==> src/rtl/axi_lite_timer.sv <==
// AXI4-Lite timer peripheral: prescaled 32-bit up-counter with compare match,
// one-shot / auto-reload modes, sticky MATCH flag and level interrupt.
module axi_lite_timer #(
  parameter int ADDR_WIDTH  = 5,
  parameter int PRESC_WIDTH = 16
) (
  input  logic                  clk,
  input  logic                  rst,
  input  logic                  s_axi_awvalid,
  output logic                  s_axi_awready,
  input  logic [ADDR_WIDTH-1:0] s_axi_awaddr,
  input  logic                  s_axi_wvalid,
  output logic                  s_axi_wready,
  input  logic [31:0]           s_axi_wdata,
  input  logic [3:0]            s_axi_wstrb,
  output logic                  s_axi_bvalid,
  input  logic                  s_axi_bready,
  output logic [1:0]            s_axi_bresp,
  input  logic                  s_axi_arvalid,
  output logic                  s_axi_arready,
  input  logic [ADDR_WIDTH-1:0] s_axi_araddr,
  output logic                  s_axi_rvalid,
  input  logic                  s_axi_rready,
  output logic [31:0]           s_axi_rdata,
  output logic [1:0]            s_axi_rresp,
  output logic                  irq
);
  localparam logic [1:0] RESP_OKAY   = 2'b00;
  localparam logic [1:0] RESP_SLVERR = 2'b10;
  localparam logic [2:0] R_CTRL = 3'd0, R_PRESC = 3'd1, R_CMP = 3'd2,
                         R_COUNT = 3'd3, R_STATUS = 3'd4;

  logic                   aw_held, w_held;
  logic [2:0]             aw_idx;
  logic [31:0]            wdata_q;
  logic [3:0]             wstrb_q;
  logic                   en, auto_rld, irq_en, match;
  logic [PRESC_WIDTH-1:0] prescale, presc_cnt;
  logic [31:0]            compare, count;
  logic                   aw_hs, w_hs, ar_hs, wr_fire;
  logic                   wr_ctrl, wr_presc, wr_cmp, wr_count, wr_status;
  logic                   tick, hit;
  logic [31:0]            rd_data;
  logic                   rd_err;
  logic                   unused_addr;

  function automatic logic [31:0] merge(input logic [31:0] old, input logic [31:0] d,
                                        input logic [3:0] s);
    logic [31:0] r;
    for (int i = 0; i < 4; i++) r[8*i +: 8] = s[i] ? d[8*i +: 8] : old[8*i +: 8];
    return r;
  endfunction

  // Readies are forced low while reset is asserted so an aborted transfer
  // cannot complete a handshake.
  assign s_axi_awready = !rst && !aw_held && !s_axi_bvalid;
  assign s_axi_wready  = !rst && !w_held && !s_axi_bvalid;
  assign s_axi_arready = !rst && !s_axi_rvalid;

  assign aw_hs   = s_axi_awvalid && s_axi_awready;
  assign w_hs    = s_axi_wvalid && s_axi_wready;
  assign ar_hs   = s_axi_arvalid && s_axi_arready;
  assign wr_fire = aw_held && w_held;

  assign wr_ctrl   = wr_fire && aw_idx == R_CTRL;
  assign wr_presc  = wr_fire && aw_idx == R_PRESC;
  assign wr_cmp    = wr_fire && aw_idx == R_CMP;
  assign wr_count  = wr_fire && aw_idx == R_COUNT;
  assign wr_status = wr_fire && aw_idx == R_STATUS;

  assign tick = en && presc_cnt == prescale;
  assign hit  = tick && count == compare;
  assign irq  = match && irq_en;

  assign unused_addr = ^{s_axi_awaddr, s_axi_araddr};

  always_ff @(posedge clk or posedge rst) begin
    if (rst) begin
      aw_held      <= 1'b0;
      w_held       <= 1'b0;
      aw_idx       <= '0;
      wdata_q      <= '0;
      wstrb_q      <= '0;
      s_axi_bvalid <= 1'b0;
      s_axi_bresp  <= RESP_OKAY;
    end else begin
      if (aw_hs) begin
        aw_held <= 1'b1;
        aw_idx  <= s_axi_awaddr[4:2];
      end
      if (w_hs) begin
        w_held  <= 1'b1;
        wdata_q <= s_axi_wdata;
        wstrb_q <= s_axi_wstrb;
      end
      if (wr_fire) begin
        aw_held      <= 1'b0;
        w_held       <= 1'b0;
        s_axi_bvalid <= 1'b1;
        s_axi_bresp  <= (aw_idx <= R_STATUS) ? RESP_OKAY : RESP_SLVERR;
      end else if (s_axi_bvalid && s_axi_bready) begin
        s_axi_bvalid <= 1'b0;
      end
    end
  end

  always_comb begin
    rd_data = '0;
    rd_err  = 1'b0;
    case (s_axi_araddr[4:2])
      R_CTRL:   rd_data = {29'd0, irq_en, auto_rld, en};
      R_PRESC:  rd_data = 32'(prescale);
      R_CMP:    rd_data = compare;
      R_COUNT:  rd_data = count;
      R_STATUS: rd_data = {31'd0, match};
      default:  rd_err  = 1'b1;
    endcase
  end

  // Read data is sampled from register state before this cycle's write lands.
  always_ff @(posedge clk or posedge rst) begin
    if (rst) begin
      s_axi_rvalid <= 1'b0;
      s_axi_rdata  <= '0;
      s_axi_rresp  <= RESP_OKAY;
    end else if (ar_hs) begin
      s_axi_rvalid <= 1'b1;
      s_axi_rdata  <= rd_data;
      s_axi_rresp  <= rd_err ? RESP_SLVERR : RESP_OKAY;
    end else if (s_axi_rvalid && s_axi_rready) begin
      s_axi_rvalid <= 1'b0;
    end
  end

  always_ff @(posedge clk or posedge rst) begin
    if (rst) begin
      en        <= 1'b0;
      auto_rld  <= 1'b0;
      irq_en    <= 1'b0;
      match     <= 1'b0;
      prescale  <= '0;
      presc_cnt <= '0;
      compare   <= '0;
      count     <= '0;
    end else begin
      if (!en || tick) presc_cnt <= '0;
      else             presc_cnt <= presc_cnt + PRESC_WIDTH'(1);

      if (wr_count)                 count <= merge(count, wdata_q, wstrb_q);
      else if (hit && auto_rld)     count <= '0;
      else if (tick && !hit)        count <= count + 32'd1;

      if (hit)                                       match <= 1'b1;
      else if (wr_status && wstrb_q[0] && wdata_q[0]) match <= 1'b0;

      if (wr_ctrl && wstrb_q[0]) {irq_en, auto_rld, en} <= wdata_q[2:0];
      // One-shot completion overrides a simultaneous software enable.
      if (hit && !auto_rld) en <= 1'b0;

      if (wr_presc) prescale <= PRESC_WIDTH'(merge(32'(prescale), wdata_q, wstrb_q));
      if (wr_cmp)   compare  <= merge(compare, wdata_q, wstrb_q);
    end
  end
endmodule

==> config.mk <==
export PLATFORM = ihp-sg13g2
export DESIGN_NAME = axi_lite_timer
export DESIGN_NICKNAME = d
export VERILOG_FILES = /design/src/rtl/axi_lite_timer.sv
export SDC_FILE = /design/constraint.sdc
export NUM_CORES = 1
export LEC_CHECK = 0
export BUFFER_PORTS_ARGS = -buffer_cell sg13g2_buf_1
export CAP_MARGIN = 10
export CORE_ASPECT_RATIO = 0.6
export CORE_MARGIN = 20
export CORE_UTILIZATION = 40
export CTS_CLUSTER_SIZE = 4
export DETAILED_ROUTE_END_ITERATION = 8
export HOLD_SLACK_MARGIN = 0.12
export PLACE_DENSITY = 0.65
export RECOVER_POWER = 25
export SLEW_MARGIN = 20
export SYNTH_ARGS = -nofsm -noshare
export SYNTH_HDL_FRONTEND = slang
export SYNTH_SLANG_ARGS = --single-unit
==> constraint.sdc <==
create_clock -name clk -period 4.52 [get_ports clk]
set_clock_uncertainty 0.15 [all_clocks]
set_input_delay 0.678 -clock clk [delete_from_list [all_inputs] [get_ports clk]]
set_output_delay 0.678 -clock clk [all_outputs]
set_load 0.01 [all_outputs]
Word level (Yosys, flattened, before mapping)

Index checks and enable logic that the tools add are counted.

Register bits: 179
Word-level logic and storage cells: 119

Add/subtract/negate cells: 2
$lt $le $gt $ge: 1
Equality and inequality tests: 14
Mux-type cells: 23
Reduce and logical (&&, ||, !) cells: 54

Operators with widths:

| operator                | number |
|---|---|
| $pmux W32 S5            | 1 |
| $mux W32                | 3 |
| $add A32 B1 Y32 const B | 1 |
| $eq A32 B32 Y1          | 1 |
| $mux W8                 | 4 |
| $logic_and A1 B1 Y1     | 25 |
| $reduce_and A2 Y1       | 10 |
| $add A16 B1 Y16 const B | 1 |
| $eq A16 B16 Y1          | 1 |
| $mux W16                | 1 |
| $eq A3 B2 Y1 const B    | 4 |
| $mux W1                 | 12 |
| $reduce_bool A2 Y1      | 6 |
| $logic_not A1 Y1        | 8 |
| $ne A2 B2 Y1 const B    | 4 |
| $eq A3 B1 Y1 const B    | 2 |
| $eq A3 B3 Y1 const B    | 2 |
| $logic_not A3 Y1        | 2 |
| $reduce_or A5 Y1        | 1 |
| $mux W2                 | 2 |
| $le A3 B3 Y1 const B    | 1 |
| $reduce_bool A3 Y1      | 1 |
| $logic_or A1 B1 Y1      | 1 |

Depth between registers and ports, before layout

Gate-level depths: netlist of run 1.

Depth after elaboration: 8
Mapped depth: 11

Worst setup path before layout of run 1

OpenSTA, ideal clock, no wires.

Kind: input to register
Start point: input s_axi_araddr[3]
End point: register s_axi_rdata[20]
Library setup time: 0.128 ns
Data arrival time: 1.548 ns
Data required time: 4.242 ns
Path slack: 2.693 ns
Stages: 6
Buffers on the path: 2
Cell sequence: buf_1 > inv_2 > nor3_1 > buf_1 > a22oi_1 > o21ai_1

Longest elaborated chain between the ends: 2
Elaborated cells on any way between the ends: 6
Classes of those cells: eq/ne (4); mux (1); reduce/logical (1)

Ends and longest elaborated chain:

| what                                       | RTL line | RTL |
|---|---|---|
| start, declared                            | 21       | `input logic [ADDR_WIDTH-1:0] s_axi_araddr,` |
| $eq A3 B3 Y1, or another cell as far along | 110      | `case (s_axi_araddr[4:2])` |
| $pmux W32 S5 *                             | 110      |  |
| end signal, assigned                       | 128      | `s_axi_rdata <= rd_data;` |
| end, declared                              | 24       | `output logic [31:0] s_axi_rdata,` |

Mark *: on every way between the ends. The rest lies on a longest branch, timed or not.
A chain may end at the register's enable or synchronous reset.

Final worst setup path of run 1

Start point: register count[12]
End point: register count[23]

Longest elaborated chain between the ends: 6
Elaborated cells on any way between the ends: 11
Classes of those cells: add/sub (1); eq/ne (1); mux (3); reduce/logical (6)

Ends and longest elaborated chain:

| what                                                                    | RTL line | RTL |
|---|---|---|
| start, declared                                                         | 39       | `logic [31:0] compare, count;` |
| start signal, assigned                                                  | 149      | `if (wr_count) count <= merge(count, wdata_q, wstrb_q);` |
| start signal, assigned                                                  | 151      | `else if (tick && !hit) count <= count + 32'd1;` |
| parallel branches: the longest is 6 deep, another holds $add A32 B1 Y32 | --       |  |

Several ways; the timed one is not identified. The select of a mux whose other input is x is not followed.

==> impl_metrics.tcl, run 1 <==
set metrics [dict create \
    status "finished with violations" \
    violations "fanout limit" \
    min_period_ps 2650 \
    cts_max_path_buffers 3 \
    r2r_slack_ps 1870 \
    p_total_mw 5.70 \
    dp_hpwl_um 27600 \
    core-area_sq_um 41000 \
    wl_metal4_um 564 \
    slowest_delay_ps 390 \
    post_cts_resized 0 \
    cp_max_fo 8 \
    synthFlopType "dfrbpq_1" \
    placed_area_sq_um 17000 \
    slew_viol_final 0 \
    path_class "flip-flop to flip-flop" \
    min-delay-start "s_axi_rdata[19]$_DFFE_PP0P_" \
    fin_util 0.453 \
    synthMostInstantiatedCell "dfrbpq_1" \
    cts_buffers 49 \
    cts_tree "done" \
    fin_cells 1035 \
    fin_ws_ps 1870 \
    num_rows 41 \
    die_h_um 199 \
    grt_pass1_vias 7387 \
    ys_seq_area_frac 0.515 \
    worst_setup_path_end_kind "flip-flop" \
    syn_inst 891 \
    cp_cell_sequence "xor2_1, nor4_1, nand4_1, nor4_2, nor2_1, buf_1, buf_1, buf_1, a22oi_1, o21ai_1" \
    fin_crit_sh 0.587 \
    synth-seq-cells 177 \
    worstMarginPinSlew_ps 608 \
    synth_warnings 1 \
    metal2_length_um 15600 \
    ios 95 \
    wl_um 35100 \
    drc 0 \
    drv_fanout 1 \
    setup_tns_ps 0 \
    gp_congestion 0.509 \
    fin_area_sq_um 18600 \
    hold_depth 2 \
    reg2reg_to "count[23]$_DFFE_PP0P_" \
    hold_class "flip-flop to flip-flop" \
    wire_per_inst_um 33.9 \
    cts_setup_buffers 0 \
    startpoint_type "flip-flop" \
    pre_cts_slack_ps 1920 \
    hold_violations 0 \
    start_util 0.411 \
    drive_gt1_frac 0.0570 \
    grt-ovfl-total 0 \
    fin_nets 1075 \
    synthTopCellsByCount "dfrbpq_1, mux2_1, o21ai_1" \
    place_inst 971 \
    power_leakage_nw 1510 \
    vias 6869 \
    ant_nets 0 \
    syn2layout_area_growth_pct 10.2 \
    grt_max_degree 17 \
    portBuffers 88 \
    syn_area_sq_um 16800 \
    reg2reg_from "count[12]$_DFFE_PP0P_" \
    rsz0062_at_grt "false" \
    p_per_area_nw_per_um2 307 \
    synthTopCellsByArea "dfrbpq_1, mux2_1, o21ai_1, xor2_1, a22oi_1" \
    grt_pass1_wl_um 53200 \
    grtUsageTotal 0.0766 \
    clockRootBuffer "buf_8" \
    ctsHoldBuffers 0 \
    slowest_stage "nor4_2" \
    relSlewSlack 0.758 \
    cap_violations 0 \
    die_area_sq_um 60700 \
    whs_ps 128 \
    dr_wl_metal3_um 18900 \
    whs_endpoint "s_axi_rdata[19]$_DFFE_PP0P_" \
    cts-htree-levels 5 \
    ys_types 35 \
    syn_avg_cell_area_sq_um 18.9 \
    ir_drop_mv 4.31 \
    crit_arrival_ps 2750 \
    required_ps 4620 \
    nWellTaps 0 \
    crit_top_cell "buf_1" \
    setup_violations 0 \
    antenna_found_initial 0 \
    antenna_cells 0 \
    cts_sinks 177 \
    post_drt_via_cell_ratio 6.64 \
    clkTransAtPathRegs_ps 30 \
    chipWidth_um 305 \
    initialDrtViolationCount 300 \
    yosysTopAreaCellShare 0.515 \
    rr_worst_depth 10 \
    drt_pass1_iterations 5 \
    synth_top_area_cell "dfrbpq_1" \
    max_freq_mhz 377 \
    clkLatencyLatePin_ps 370 \
]
==> power by group <==
| part | switching [mW] | total [mW] | internal (mW) |
|---|---|---|---|
| Sequential | 0.380 | 3.19 | 2.81 |
| Combinational | 0.450 | 0.923 | 0.473 |
| Clock | 0.519 | 1.58 | 1.06 |
| Total | 1.35 | 5.70 | 4.35 |
==> cell type report <==
type,count,area (sq um)
inverter,24,132
sequential,177,8670
multi-input combinational,596,6910
clock inverter,15,81.6
clock buffer,49,1500
fill,2379,22400
tie,2,14.5
timing repair buffer,172,1250
==> flip-flops by register name, summed over array words and instances, names as in the netlist <==
signal and flops:
presc_cnt 16, aw_held 1, match 1, irq_en 1
wdata_q 32, compare 32, aw_idx 3, w_held 1
wstrb_q 4, s_axi_bresp 1, s_axi_bvalid 1, auto_rld 1
s_axi_rresp 1, s_axi_rdata 32, count 32, en 1
prescale 16, s_axi_rvalid 1
==> cell families (layout without fill, tap and decap cells) <==
logic type      count (synthesis)  in the layout  synth area share
xor+xnor                       65             65            0.0560
flops                         177            177             0.515
compound gates                173            173             0.104
other cells                     1              2          0.000431
simple gates                  254            254             0.138
buf+inv                       117            260            0.0745
mux                           104            104             0.112
==> cell usage in the layout, fill, tap and decap left out, drive strengths merged, types with 33 or more instances in the layout <==
| cell | n |
|---|---|
| nand2 | 59 |
| inv | 39 |
| a22oi | 59 |
| nor2 | 46 |
| xor2 | 46 |
| nor3 | 33 |
| buf | 221 |
| o21ai | 94 |
| mux2 | 104 |
| dfrbpq | 177 |
==> worst max-delay path: cells and delay by family (launching register included) <==
kind            cells  cell delay (ps)
xor+xnor            1              120
simple gates        4             1250
buf+inv             3              520
flops               1              270
compound gates      2              220
==> how the worst max path moves through the flow <==
stage,startpoint,end,slack (ps),cells past startpoint
final,count[12]$_DFFE_PP0P_,count[23]$_DFFE_PP0P_,1870,10
after global routing,count[12]$_DFFE_PP0P_,count[23]$_DFFE_PP0P_,1700,10
after CTS,count[12]$_DFFE_PP0P_,count[23]$_DFFE_PP0P_,1900,10
after detailed placement,count[12]$_DFFE_PP0P_,count[23]$_DFFE_PP0P_,1920,10
after global placement,count[12]$_DFFE_PP0P_,count[23]$_DFFE_PP0P_,1970,10
after floorplan,rst,auto_rld$_DFFE_PP0P_,480,1
==> metal layers <==
metal | track usage | vias up | part of all wire
Metal3 | 0.150 | 117 | 0.54
Metal5 | 0 | - | 0.0017
Metal1 | - | 3560 | -
Metal2 | 0.156 | 3184 | 0.44
Metal4 | 0 | 8 | 0.016
No activity file was read; power rests on OpenSTA's default activity.
==> run 2, diff against run 1 <==
==> constraint.sdc (replaced) <==
create_clock -name clk -period 2.46 [get_ports clk]
set_clock_uncertainty 0.15 [all_clocks]
set_input_delay 0.369 -clock clk [delete_from_list [all_inputs] [get_ports clk]]
set_output_delay 0.369 -clock clk [all_outputs]
set_load 0.01 [all_outputs]
==> run 2 against run 1 <==
Against the previous run: the run still ends with fanout limit unresolved; routed wire length rose by 2.8%; via count is 3.6% higher; global-route usage grew 0.21 points; critical path depth fell by 2; final cell count is 5.6% higher; flip-flop and latch count is the same; highest routed layer unchanged; combinational power increased by 90%; clock power grew 85%; largest cell class unchanged; critical path type unchanged.
==> impl_metrics.tcl, run 2 (synthesis results as in run 1) <==
set metrics [dict create \
    path_class "flip-flop to flip-flop" \
    clockRootBuffer "buf_8" \
    portBuffers 88 \
    fin_util 0.473 \
    initialDrtViolationCount 320 \
    cts_tree "done" \
    drive_gt1_frac 0.0567 \
    cts_max_path_buffers 3 \
    worst_setup_path_end_kind "flip-flop" \
    ios 95 \
    syn2layout_area_growth_pct 15.0 \
    die_area_sq_um 60700 \
    worstMarginPinSlew_ps 536 \
    ir_drop_mv 10.9 \
    post_cts_resized 0 \
    cts_setup_buffers 0 \
    p_total_mw 10.6 \
    antenna_cells 0 \
    required_ps 2560 \
    hold_depth 2 \
    chipWidth_um 305 \
    ant_nets 0 \
    post_drt_via_cell_ratio 6.51 \
    die_h_um 199 \
    grt-ovfl-total 0 \
    whs_endpoint "s_axi_rdata[9]$_DFFE_PP0P_" \
    pre_cts_slack_ps 278 \
    drc 0 \
    vias 7116 \
    cp_cell_sequence "xor2_1, nor4_1, nand4_1, or3_1, a22oi_1, buf_1, o21ai_1, o21ai_1" \
    reg2reg_from "count[11]$_DFFE_PP0P_" \
    slowest_delay_ps 340 \
    setup_violations 0 \
    cp_max_fo 8 \
    start_util 0.411 \
    clkTransAtPathRegs_ps 30 \
    fin_cells 1093 \
    dp_hpwl_um 27700 \
    grtUsageTotal 0.0786 \
    power_leakage_nw 1480 \
    fill_cells 2301 \
    drt_pass1_iterations 4 \
    cts_sinks 177 \
    hold_class "flip-flop to flip-flop" \
    p_per_area_nw_per_um2 545 \
    ctsHoldBuffers 42 \
    status "finished with violations" \
    wire_per_inst_um 33.1 \
    crit_top_cell "o21ai_1" \
    clkLatencyLatePin_ps 380 \
    setup_tns_ps 0 \
    startpoint_type "flip-flop" \
    violations "fanout limit" \
    hold_violations 0 \
    place_inst 987 \
    slowest_stage "a22oi_1" \
    wl_um 36100 \
    r2r_slack_ps 240 \
    whs_ps 128 \
    fin_ws_ps 243 \
    antenna_found_initial 0 \
    cap_violations 0 \
    crit_arrival_ps 2320 \
    final_common_cell "buf_1" \
    min_period_ps 2220 \
    core-area_sq_um 41000 \
    max_freq_mhz 451 \
    fin_crit_sh 0.901 \
    grt_pass1_wl_um 55200 \
    rsz0062_at_grt "false" \
    relSlewSlack 0.786 \
    fin_nets 1133 \
    min-delay-start "s_axi_rdata[9]$_DFFE_PP0P_" \
    nWellTaps 0 \
    grt_pass1_vias 7668 \
    final_cell_mix "buf_1, dfrbpq_1, mux2_1" \
    gp_congestion 0.497 \
    reg2reg_to "count[17]$_DFFE_PP0P_" \
    drv_fanout 1 \
    cts-htree-levels 5 \
    num_rows 41 \
    cts_buffers 49 \
    grt_max_degree 17 \
    slew_viol_final 0 \
    fin_area_sq_um 19400 \
    placed_area_sq_um 17100 \
    rr_worst_depth 8 \
]
## run 2: changes by cell type in the layout (fill, tap and decap cells not counted), sizes merged
cell,before,now
buf,221,237
dlygate4sd3,0,42
## run 2: area by class of cell
cell class	count	area, sq um	share of cell area
inverters	24	132	0.00684
clock inverters	15	81.6	0.00421
tie cells	2	14.5	0.000749
multi-input cells	596	6910	0.357
repair buffers	230	2060	0.106
clock buffers	49	1500	0.0776
flip-flops and latches	177	8670	0.448
## run 2: worst max path at each step
| stage | from | to | slack (ps) |
|---|---|---|---|
| 2_1_floorplan | rst | auto_rld$_DFFE_PP0P_ | 200 |
| 3_3_place_gp | count[12]$_DFFE_PP0P_ | count[20]$_DFFE_PP0P_ | 330 |
| 3_5_place_dp | count[12]$_DFFE_PP0P_ | count[17]$_DFFE_PP0P_ | 280 |
| 4_1_cts | count[12]$_DFFE_PP0P_ | count[16]$_DFFE_PP0P_ | 270 |
| 5_1_grt | count[12]$_DFFE_PP0P_ | count[20]$_DFFE_PP0P_ | 80 |
| 6_report | count[11]$_DFFE_PP0P_ | count[17]$_DFFE_PP0P_ | 240 |
## run 2: where the power goes
group / internal (mW) / switching (mW)
clock network: 1.95 / 0.969
logic: 0.911 / 0.839
registers: 5.17 / 0.718
total: 8.03 / 2.53
## run 2: critical path: cells and delay by family, from the launching register on
family / cells / cell delay (ps)
DFF: 1 / 280
buffers and inverters: 1 / 210
AOI/OAI and AO/OA: 3 / 470
and+or+nand+nor: 3 / 750
xor gates and xnor gates: 1 / 220
## run 2: per-layer routing
metal | wire length (um) | vias to the layer above | part of all wire | track usage
Metal1 | - | 3664 | - | -
Metal3 | 19100 | 145 | 0.53 | 0.151
Metal4 | 672 | 8 | 0.019 | 0
Metal5 | 19 | - | 0.00053 | 0
Metal2 | 16300 | 3299 | 0.45 | 0.164
==> run 3, diff against run 2 <==
--- a/config.mk
+++ b/config.mk
@@ -7,9 +7,9 @@
 export LEC_CHECK = 0
 export BUFFER_PORTS_ARGS = -buffer_cell sg13g2_buf_1
 export CAP_MARGIN = 10
-export CORE_ASPECT_RATIO = 0.6
 export CORE_MARGIN = 20
 export CORE_UTILIZATION = 40
+export CTS_BUF_LIST = sg13g2_buf_8
 export CTS_CLUSTER_SIZE = 4
 export DETAILED_ROUTE_END_ITERATION = 8
 export HOLD_SLACK_MARGIN = 0.12
==> run 3 against run 2 <==
Against the previous run: the flow still finishes with violations (fanout limit); sequential share of layout area increased by 0.88 points; global-route usage is 0.23 points lower; combinational power about the same; die area decreased by 0.89%; routed wire length fell by 4.3%; core utilization is 0.99 points lower; final cell count down 0.64%; worst setup slack improved by 46 ps; critical endpoint is now count[16]$_DFFE_PP0P_; largest cell class unchanged.
==> impl_metrics.tcl, run 3 (synthesis results as in run 1) <==
set metrics [dict create \
    gp_congestion 0.512 \
    ir_drop_mv 5.11 \
    wire_per_inst_um 31.8 \
    portBuffers 88 \
    violations "fanout limit" \
    vias 7176 \
    fin_util 0.463 \
    ant_nets 0 \
    relSlewSlack 0.809 \
    slew_viol_final 0 \
    path_class "flip-flop to flip-flop" \
    crit_arrival_ps 2210 \
    die_area_sq_um 60100 \
    hold_violations 0 \
    fill_cells 2372 \
    initialDrtViolationCount 335 \
    p_per_area_nw_per_um2 522 \
    fin_nets 1126 \
    cp_cell_sequence "xor2_1, nor4_1, nand4_1, or3_1, a22oi_1, buf_8, o21ai_1, o21ai_1" \
    fin_cells 1086 \
    grt-ovfl-total 0 \
    antenna_cells 0 \
    ios 95 \
    core-area_sq_um 41100 \
    cpLargestDelayFamily "simple AND/OR/NAND/NOR gates" \
    drive_gt1_frac 0.0599 \
    wl_um 34600 \
    post_drt_via_cell_ratio 6.61 \
    cts_buffers 49 \
    cts_sinks 177 \
    rr_worst_depth 8 \
    fin_ws_ps 290 \
    syn2layout_area_growth_pct 12.8 \
    whs_ps 129 \
    min_period_ps 2170 \
    max_freq_mhz 461 \
    fin_area_sq_um 19000 \
    grt_pass1_wl_um 53400 \
    cts_max_path_buffers 3 \
    worstMarginPinSlew_ps 480 \
    startpoint_type "flip-flop" \
    setup_tns_ps 0 \
    grtUsageTotal 0.0763 \
    cp_num_buf_inv 1 \
    cp.depth 8 \
    crit_top_cell "o21ai_1" \
    drv_fanout 1 \
    power_leakage_nw 1490 \
    final_cell_mix "dfrbpq_1, buf_1, mux2_1" \
    place_inst 980 \
    slowest_delay_ps 380 \
    cap_violations 0 \
    nWellTaps 0 \
    clkTransAtPathRegs_ps 30 \
    num_rows 53 \
    dp_hpwl_um 26700 \
    cts_tree "done" \
    drt_pass1_iterations 4 \
    start_util 0.410 \
    cp_max_fo 8 \
    slowest_stage "a22oi_1" \
    hold_class "flip-flop to flip-flop" \
    final_common_cell "dfrbpq_1" \
    grt_max_degree 17 \
    placed_area_sq_um 17100 \
    required_ps 2500 \
    fin_crit_sh 0.882 \
    hold_depth 2 \
    worst_setup_path_end_kind "flip-flop" \
    drc 0 \
    setup_violations 0 \
    rsz0062_at_grt "false" \
    die_h_um 245 \
    pre_cts_slack_ps 312 \
    status "finished with violations" \
    cts-htree-levels 5 \
    grt_pass1_vias 7615 \
    p_total_mw 9.92 \
    clockRootBuffer "buf_8" \
    chipWidth_um 245 \
    clkLatencyLatePin_ps 320 \
    antenna_found_initial 0 \
]
## run 3: per-layer routing
metal	up-vias	routed length [um]	GRT usage
Metal1	3662	-	-
Metal3	164	15800	0.124
Metal2	3348	17800	0.188
Metal5	-	16	0
Metal4	2	917	0
## run 3: layout make-up
type	count	area (sq um)	share of cell area
clock buffers	49	1160	0.0608
clock inverters	15	81.6	0.00430
inverters	24	132	0.00697
multi-input cells	596	6910	0.364
flip-flops and latches	177	8670	0.456
tie cells	2	14.5	0.000764
repair buffers	223	2040	0.107
## run 3: worst paths after layout
| kind | from | slack, ps | endpoint |
|---|---|---|---|
| setup / recovery | count[19]$_DFFE_PP0P_ | 290 | count[16]$_DFFE_PP0P_ |
| hold reg to reg | s_axi_rdata[3]$_DFFE_PP0P_ | 130 | s_axi_rdata[3]$_DFFE_PP0P_ |
| hold / removal | s_axi_rdata[3]$_DFFE_PP0P_ | 130 | s_axi_rdata[3]$_DFFE_PP0P_ |
| min in group asynchronous | rst | 500 | aw_held$_DFFE_PP0P_ |
| max in group asynchronous | rst | 1090 | s_axi_rresp[1]$_DFFE_PP0P_ |
| setup reg to reg | count[19]$_DFFE_PP0P_ | 290 | count[16]$_DFFE_PP0P_ |
## run 3: timing repair
item,4_1_cts,5_1_grt
setup buffers,0,0
endpoints found under the hold margin,41,1
resized for setup,0,0
hold buffers,41,1
## run 3: report_power, final
| group | switching (mW) | internal (mW) |
|---|---|---|
| clock | 0.857 | 1.48 |
| combinational | 0.815 | 0.917 |
| sequential | 0.678 | 5.17 |
| total | 2.35 | 7.56 |
## run 3: worst reg2reg max path: cells and delay by family (launching register included)
kind	cells	stage delay (ps)
AOI/OAI and AO/OA	3	500
xor gates and xnor gates	1	130
buffers and inverters	1	180
DFF	1	230
and+or+nand+nor	3	860
